==> config.mk <==
export PLATFORM = ihp-sg13g2
export DESIGN_NAME = mem_arbiter
export DESIGN_NICKNAME = d
export VERILOG_FILES = /design/src/rtl/mem_arbiter_pkg.sv /design/src/rtl/mem_arbiter.sv
export SDC_FILE = /design/constraint.sdc
export NUM_CORES = 1
export LEC_CHECK = 0
export BUFFER_PORTS_ARGS = -buffer_cell sg13g2_buf_2
export CAP_MARGIN = 25
export CORE_ASPECT_RATIO = 0.6
export CORE_MARGIN = 20
export CORE_UTILIZATION = 42
export CTS_CLUSTER_DIAMETER = 60
export DETAILED_ROUTE_END_ITERATION = 12
export HOLD_SLACK_MARGIN = 0.1
export PLACE_DENSITY = 0.9
export SLEW_MARGIN = 20
export SYNTH_ARGS = -nofsm -noshare
export SYNTH_HDL_FRONTEND = slang
export SYNTH_SLANG_ARGS = --single-unit
==> constraint.sdc <==
create_clock -name clk -period 1 [get_ports clk]
set_input_delay 0 -clock clk [delete_from_list [all_inputs] [get_ports clk]]
set_output_delay 0 -clock clk [all_outputs]
set_load 0.02 [all_outputs]
==> src/rtl/mem_arbiter_pkg.sv <==
// Shared definitions for the memory arbiter: FSM state encoding and the
// byte merge/extract helpers used for big-endian byte accesses.
package mem_arbiter_pkg;

  typedef enum logic [2:0] {
    IDLE,
    F_RD,
    F_DONE,
    D_RD,
    D_DONE,
    D_WR,
    RMW_RD,
    RMW_WR
  } state_t;

  // Big-endian: byte address bit 0 = 0 selects the high byte of the word.
  function automatic logic [15:0] rmw_merge(input logic [15:0] old_word,
                                            input logic [7:0]  wbyte,
                                            input logic        lo);
    return lo ? {old_word[15:8], wbyte} : {wbyte, old_word[7:0]};
  endfunction

  function automatic logic [15:0] byte_extract(input logic [15:0] word,
                                               input logic        lo);
    return lo ? {8'h00, word[7:0]} : {8'h00, word[15:8]};
  endfunction

endpackage

==> src/rtl/mem_arbiter.sv <==
// Two-port (fetch/data) arbiter onto a single 16-bit word memory without byte
// enables; byte writes are done as read-modify-write.
module mem_arbiter
  import mem_arbiter_pkg::*;
#(
  parameter int ADDR_W = 16
) (
  input  logic              clk,
  input  logic              rst_n,
  input  logic              f_req,
  input  logic [ADDR_W-1:0] f_addr,
  output logic              f_ack,
  output logic [15:0]       f_rdata,
  input  logic              d_req,
  input  logic              d_we,
  input  logic              d_word,
  input  logic [ADDR_W-1:0] d_addr,
  input  logic [15:0]       d_wdata,
  output logic              d_ack,
  output logic [15:0]       d_rdata,
  output logic [ADDR_W-1:0] mem_addr_o,
  output logic              mem_re_o,
  output logic              mem_we_o,
  output logic [15:0]       mem_data_o,
  input  logic [15:0]       mem_data_i,
  output logic              busy
);

  state_t            state_reg;
  logic [ADDR_W-1:0] addr_reg;
  logic [15:0]       wdata_reg;
  logic              word_reg;

  // Requests are only looked at in IDLE; data port wins ties.
  always_ff @(posedge clk or negedge rst_n) begin
    if (!rst_n) begin
      state_reg <= IDLE;
      addr_reg  <= '0;
      wdata_reg <= '0;
      word_reg  <= 1'b0;
    end else begin
      case (state_reg)
        IDLE: begin
          if (d_req) begin
            addr_reg  <= d_addr;
            wdata_reg <= d_wdata;
            word_reg  <= d_word;
            if (!d_we)
              state_reg <= D_RD;
            else if (d_word)
              state_reg <= D_WR;
            else
              state_reg <= RMW_RD;
          end else if (f_req) begin
            addr_reg  <= f_addr;
            state_reg <= F_RD;
          end
        end
        F_RD:    state_reg <= F_DONE;
        D_RD:    state_reg <= D_DONE;
        RMW_RD:  state_reg <= RMW_WR;
        default: state_reg <= IDLE;
      endcase
    end
  end

  // Outputs decode from the state register only, so an async reset clears
  // them in the same instant the state returns to IDLE.
  always_comb begin
    f_ack      = 1'b0;
    f_rdata    = '0;
    d_ack      = 1'b0;
    d_rdata    = '0;
    mem_re_o   = 1'b0;
    mem_we_o   = 1'b0;
    mem_data_o = '0;
    case (state_reg)
      F_RD, D_RD, RMW_RD: mem_re_o = 1'b1;
      F_DONE: begin
        f_ack   = 1'b1;
        f_rdata = mem_data_i;
      end
      D_DONE: begin
        d_ack   = 1'b1;
        d_rdata = word_reg ? mem_data_i : byte_extract(mem_data_i, addr_reg[0]);
      end
      D_WR: begin
        mem_we_o   = 1'b1;
        mem_data_o = wdata_reg;
        d_ack      = 1'b1;
      end
      RMW_WR: begin
        mem_we_o   = 1'b1;
        mem_data_o = rmw_merge(mem_data_i, wdata_reg[7:0], addr_reg[0]);
        d_ack      = 1'b1;
      end
      default: ;
    endcase
  end

  assign mem_addr_o = addr_reg;
  assign busy       = (state_reg != IDLE);

endmodule

==> results.ini, run 1 <==
[run_status]
outcome=finished, violations left
violations=negative setup slack

[routing]
viasPerCell=5.76
first_pass_iters=4
drt_iter0_drc=196
ant_nets=0
num_vias=2776
drt_wl_total_um=15600
routedWlPerCell_um=32.4
route.detailed.drc=0

[grt]
grt_pass1_wl_um=19700
grt.overflow.total=0
grt_max_degree=9
track_usage_pct=9.11
antenna_found_initial=0
grt_pass1_vias=2590

[sta]
max_slew_margin_pct=90.9
rsz0062_at_grt=true
finalWorstSetupSlack_ns=-0.154
finalCritPeriodShare_pct=115
drv_fanout=0
fin_tns_setup_ns=-5.40
skew_ns=0.00681
finalCriticalPeriod_ns=1.15
max_freq_mhz=866
slew_viol_final=0
tightest_slew_ns=0.228
setup_viol=58
hold_violations=0

[setup_path]
path_common_cell=buf_8
critPathCaptureType=output port
worst_path_dominant_cell_family=simple AND/OR/NAND/NOR gates
arrival_ns=1.15
worst-path-buf-inv=3
crit_path_top_delay_cell=dfrbpq_2
crit_fanout=5
timing_worst_setup_path_type=reg2out
required_ns=1.00
start_kind=flop
cp_cell_sequence=buf_8, nand2b_2, nor2_2, buf_2, and2_1, buf_8
critPathMaxStageDelay_ns=0.20

[pwr]
p_leak_nw=202
powerDensity_nw_per_um2=1160
peakVddDrop_mv=11.9

[floorplanning]
start_util_pct=44.8
num_rows=19
io_pins=139
die_area_um2=19500
die_w_um=167
die_h_um=116
fp.coreArea_um2=9140
n_tap_cell=0

[layout]
fillers=293
design_area_um2=7570
final_cell_mix=122 x buf_2, 57 x mux2_1, 53 x dlygate4sd3_1
synthToLayoutAreaGrowth_pct=84.9
multi_input_area_um2=2240
final_common_cell=buf_2
seqCellArea_um2=1770
utilization_pct=82.9
drive_above_1_share_pct=47.9
stdcell_count=482
nNetsFinal=550
antenna_cells=0

[clock_network]
cts_buffer_depth=2
cts_sinks=36
clk_latency_ns=0.23
tritoncts=done
numCtsBuffers=9
htreeDepth=3
root_buffer=buf_4
clkTransAtPathRegs_ns=0.04

[placement]
port_buffers=138
routabilityCongestion=0.569
dp_cells=390
dp_slack_ns=-0.00360
dp_hpwl_um=9880
postPlaceCellArea_um2=5430

[synth]
synth_warnings=1
ys_ff_latch=36
ys_seq_area_share_pct=43.1
synthDistinctLibCells=21
synth_fp_nets=307
syn_area_um2=4090
syn-instance-count=237
syn_area_per_cell_um2=17.3

[hold_path]
hold_path.class=in2reg

[job]
drv_cap=0

[final cells by class]
| cell class | count | area share (%) |
|---|---|---|
| clock buffer | 9 | 1.73 |
| clock inverter | 4 | 0.288 |
| inverter | 4 | 0.336 |
| multi-input combinational | 182 | 29.6 |
| sequential | 36 | 23.4 |
| timing repair buffer | 247 | 44.6 |
[synth_stat cells, drive strengths merged]
cell type / number / area (um2)
a22oi: 1 / 10.8
o21ai: 4 / 36.3
inv: 4 / 21.8
dfrbpq: 36 / 1760
nor2: 12 / 90.7
mux2: 57 / 1030
a21oi: 26 / 236
or2: 2 / 18.1
nor2b: 11 / 103
and3: 1 / 12.7
buf: 15 / 210
nor3: 1 / 16.3
nand2b: 2 / 18.1
and2: 27 / 245
nand2: 38 / 276
[kinds of logic (layout without fill, tap and decap cells)]
| kind of cell | Yosys count | after routing | share of synthesized area, % |
|---|---|---|---|
| AND/OR/NAND/NOR | 94 | 94 | 19.1 |
| multiplexers | 57 | 57 | 25.3 |
| flip-flops | 36 | 36 | 43.1 |
| AO/OA/AOI/OAI | 31 | 31 | 6.91 |
| buffers and inverters | 19 | 264 | 5.67 |
[metrics by stage]
step	hold slack, ns	power, mW
after floorplan	0.0955	5.41
after global placement	0.192	6.40
after detailed placement	0.193	6.51
after CTS	0.117	7.83
after global routing	0.144	9.16
final	0.160	8.79
[timing repair]
| action | in CTS | in global routing |
|---|---|---|
| hold buffers | 53 | 0 |
| pin swaps | 24 | 17 |
| resized for setup | 40 | 79 |
| hold endpoints to repair | 41 | 0 |
| setup buffers | 17 | 9 |
| setup endpoints to repair | 61 | 83 |
[path summary, 6_finish.rpt]
| check | from | end | slack, ns | cells after the start |
|---|---|---|---|---|
| hold reg to reg | mem_addr_o[15]$_DFFE_PN0P_ | mem_addr_o[15]$_DFFE_PN0P_ | 0.32 | 1 |
| min in group asynchronous | rst_n | wdata_reg[8]$_DFFE_PN0P_ | 0.40 | 2 |
| setup / recovery | state_reg[0]$_DFFE_PN0P_ | f_rdata[7] | -0.15 | 6 |
| setup reg to reg | state_reg[0]$_DFFE_PN0P_ | mem_addr_o[8]$_DFFE_PN0P_ | -0.02 | 5 |
| hold / removal | d_req | state_reg[0]$_DFFE_PN0P_ | 0.16 | 3 |
| max in group asynchronous | rst_n | mem_addr_o[8]$_DFFE_PN0P_ | 0.21 | 4 |
[layer usage]
metal / vias to the layer above / GRT usage (%) / wire, um
Metal1: 1312 / - / -
Metal3: 145 / 14.1 / 6220
Metal4: 2 / 0 / 964
Metal2: 1317 / 23.6 / 8380
Metal5: - / 0 / 34
[worst min-delay path: cells and delay by family]
kind | cells | cell delay (ns)
AO/OA/AOI/OAI | 1 | 0.10
buffers and inverters | 1 | 0.12
AND/OR/NAND/NOR | 1 | 0.10
[power breakdown]
| part | switching (mW) | total, mW | internal, mW |
|---|---|---|---|
| sequential | 0.340 | 3.29 | 2.95 |
| clock | 0.350 | 0.691 | 0.342 |
| combinational | 2.12 | 4.80 | 2.68 |
| total | 2.81 | 8.79 | 5.98 |
Note: power is estimated with default switching activity, not from simulation.
==> run 2: changes to the inputs <==
--- a/config.mk
+++ b/config.mk
@@ -5,10 +5,10 @@
 export SDC_FILE = /design/constraint.sdc
 export NUM_CORES = 1
 export LEC_CHECK = 0
-export BUFFER_PORTS_ARGS = -buffer_cell sg13g2_buf_2
+export BUFFER_PORTS_ARGS = -buffer_cell sg13g2_buf_1
 export CAP_MARGIN = 25
 export CORE_ASPECT_RATIO = 0.6
-export CORE_MARGIN = 20
+export CORE_MARGIN = 22
 export CORE_UTILIZATION = 42
 export CTS_CLUSTER_DIAMETER = 60
 export DETAILED_ROUTE_END_ITERATION = 12
==> run 2 against run 1 <==
  * The run still ends with negative setup slack unresolved
  * Clock skew up 0.0025 ns
  * Sequential power about the same
  * Maximum frequency up 2.1%
  * Routed wire length up 6.4%
  * Sequential cell count unchanged
  * Register-to-register slack worse by 0.05 ns
  * Sequential share of layout area up 0.91 points
  * Combinational power down 4.6%
  * Clock power up 2%
  * Hold slack worse by 0.023 ns
  * Die area up 5.9%
  * Largest power group unchanged
  * Highest routed layer unchanged
==> results.ini, run 2 (same netlist as run 1, synthesis figures left out) <==
[clock_network]
clkTransAtPathRegs_ns=0.04
numCtsBuffers=9
cts_buffer_depth=2
tritoncts=done
htreeDepth=3
cts_sinks=36
clk_latency_ns=0.23
root_buffer=buf_4

[sta]
skew_ns=0.00930
max_slew_margin_pct=90.3
hold_violations=0
fin_tns_setup_ns=-4.60
whs_ns=0.137
setup_viol=77
max_freq_mhz=885
tightest_slew_ns=0.244
rsz0062_at_grt=true
finalCritPeriodShare_pct=113
drv_fanout=0
finalCriticalPeriod_ns=1.13
slew_viol_final=0
finalWorstSetupSlack_ns=-0.130

[routing]
num_vias=2913
route.detailed.drc=0
drt_iter0_drc=179
viasPerCell=5.92
ant_nets=0
drt_wl_total_um=16600
first_pass_iters=4
routedWlPerCell_um=33.7

[setup_path]
rrSetupSlack_ns=-0.07
arrival_ns=1.13
required_ns=1.00
rr_endpoint=mem_addr_o[5]$_DFFE_PN0P_
timing_worst_setup_path_type=reg2out
start_kind=flop
worstReg2RegStart=state_reg[1]$_DFFE_PN0P_
crit_fanout=8
crit_path_top_delay_cell=dfrbpq_2
critPathMaxStageDelay_ns=0.21
critPathCaptureType=output port
r2r_cells=6
cp_cell_sequence=buf_8, nor2b_2, nand2_2, buf_1, a21oi_2, buf_2

[placement]
routabilityCongestion=0.570
dp_hpwl_um=9850
port_buffers=138
postPlaceCellArea_um2=5150

[hold_path]
hold_end=state_reg[0]$_DFFE_PN0P_
hold_path.class=in2reg
worstHoldPathCells=3
min_from=d_req

[floorplanning]
fp.coreArea_um2=9620
die_area_um2=20700
die_h_um=120
n_tap_cell=0
num_rows=20
start_util_pct=42.6
io_pins=139
die_w_um=171

[layout]
final_common_cell=buf_1
fillers=358
drive_above_1_share_pct=29.7
seqCellArea_um2=1770
final_cell_mix=123 x buf_1, 57 x mux2_1, 52 x dlygate4sd3_1
design_area_um2=7280
antenna_cells=0
synthToLayoutAreaGrowth_pct=78.0
multi_input_area_um2=2290
nNetsFinal=560

[run_status]
outcome=finished, violations left
violations=negative setup slack

[pwr]
p_leak_nw=235
peakVddDrop_mv=22.3
powerDensity_nw_per_um2=1180

[grt]
grt_max_degree=9
grt.overflow.total=0
grt_pass1_vias=2599
antenna_found_initial=0
grt_pass1_wl_um=19400
track_usage_pct=8.71

[job]
drv_cap=0

[run 2: stage by stage]
stage / worst slack [ns] / std cells / power [mW] / utilization, %
2_1_floorplan: 0.0345 / 237 / 5.41 / -
3_3_place_gp: 0.0668 / 391 / 6.14 / 53.5
3_5_place_dp: 0.0341 / 391 / 6.24 / 53.5
4_1_cts: -0.0571 / 467 / 7.52 / 68.4
5_1_grt: -0.176 / 492 / 8.91 / 75.8
6_report: -0.130 / 492 / 8.58 / 75.8
[run 2: routing by layer]
layer	vias to the layer above	routed length, um	track usage (%)
Metal1	1335	-	-
Metal2	1385	8680	23.8
Metal3	191	6280	12.6
Metal4	2	1610	0
Metal5	-	24	0
[run 2: final cells by class]
type	count	area share, %
Multi-Input combinational cell	182	31.5
Clock buffer	9	1.79
Inverter	4	0.324
Clock inverter	4	0.299
Timing Repair Buffer	257	41.8
Sequential cell	36	24.3
[run 2: power breakdown]
| group | switching, mW | internal (mW) | total [mW] |
|---|---|---|---|
| clock network | 0.365 | 0.342 | 0.707 |
| registers | 0.341 | 2.95 | 3.29 |
| logic | 2.18 | 2.40 | 4.58 |
| total | 2.89 | 5.69 | 8.58 |
[run 2: how the worst max path moves through the flow]
stage                                    startpoint                    endpoint  slack [ns]  cells past startpoint
after global placement     state_reg[1]$_DFFE_PN0P_               mem_data_o[8]        0.07                      6
final                      state_reg[2]$_DFFE_PN0P_                  d_rdata[2]       -0.13                      6
after floorplan            state_reg[2]$_DFFE_PN0P_  mem_addr_o[10]$_DFFE_PN0P_        0.03                      6
after global routing      mem_addr_o[0]$_DFFE_PN0P_                  d_rdata[2]       -0.18                      6
after CTS                  state_reg[0]$_DFFE_PN0P_                 f_rdata[14]       -0.06                      6
after detailed placement   state_reg[2]$_DFFE_PN0P_   wdata_reg[10]$_DFFE_PN0P_        0.03                      4
[run 2: what timing repair did]
| item | 4_1_cts | 5_1_grt |
|---|---|---|
| setup buffers | 11 | 27 |
| setup endpoints to repair | 51 | 67 |
| hold buffers | 52 | 0 |
| resized for setup | 80 | 83 |
| pin swaps | 12 | 15 |
| endpoints found under the hold margin | 36 | 0 |
[run 2: worst max-delay path, delay by kind of cell, from the launching register on]
| family | cells | cell delay [ns] |
|---|---|---|
| buf+inv | 3 | 0.33 |
| flops | 1 | 0.21 |
| compound gates | 1 | 0.08 |
| simple gates | 2 | 0.29 |
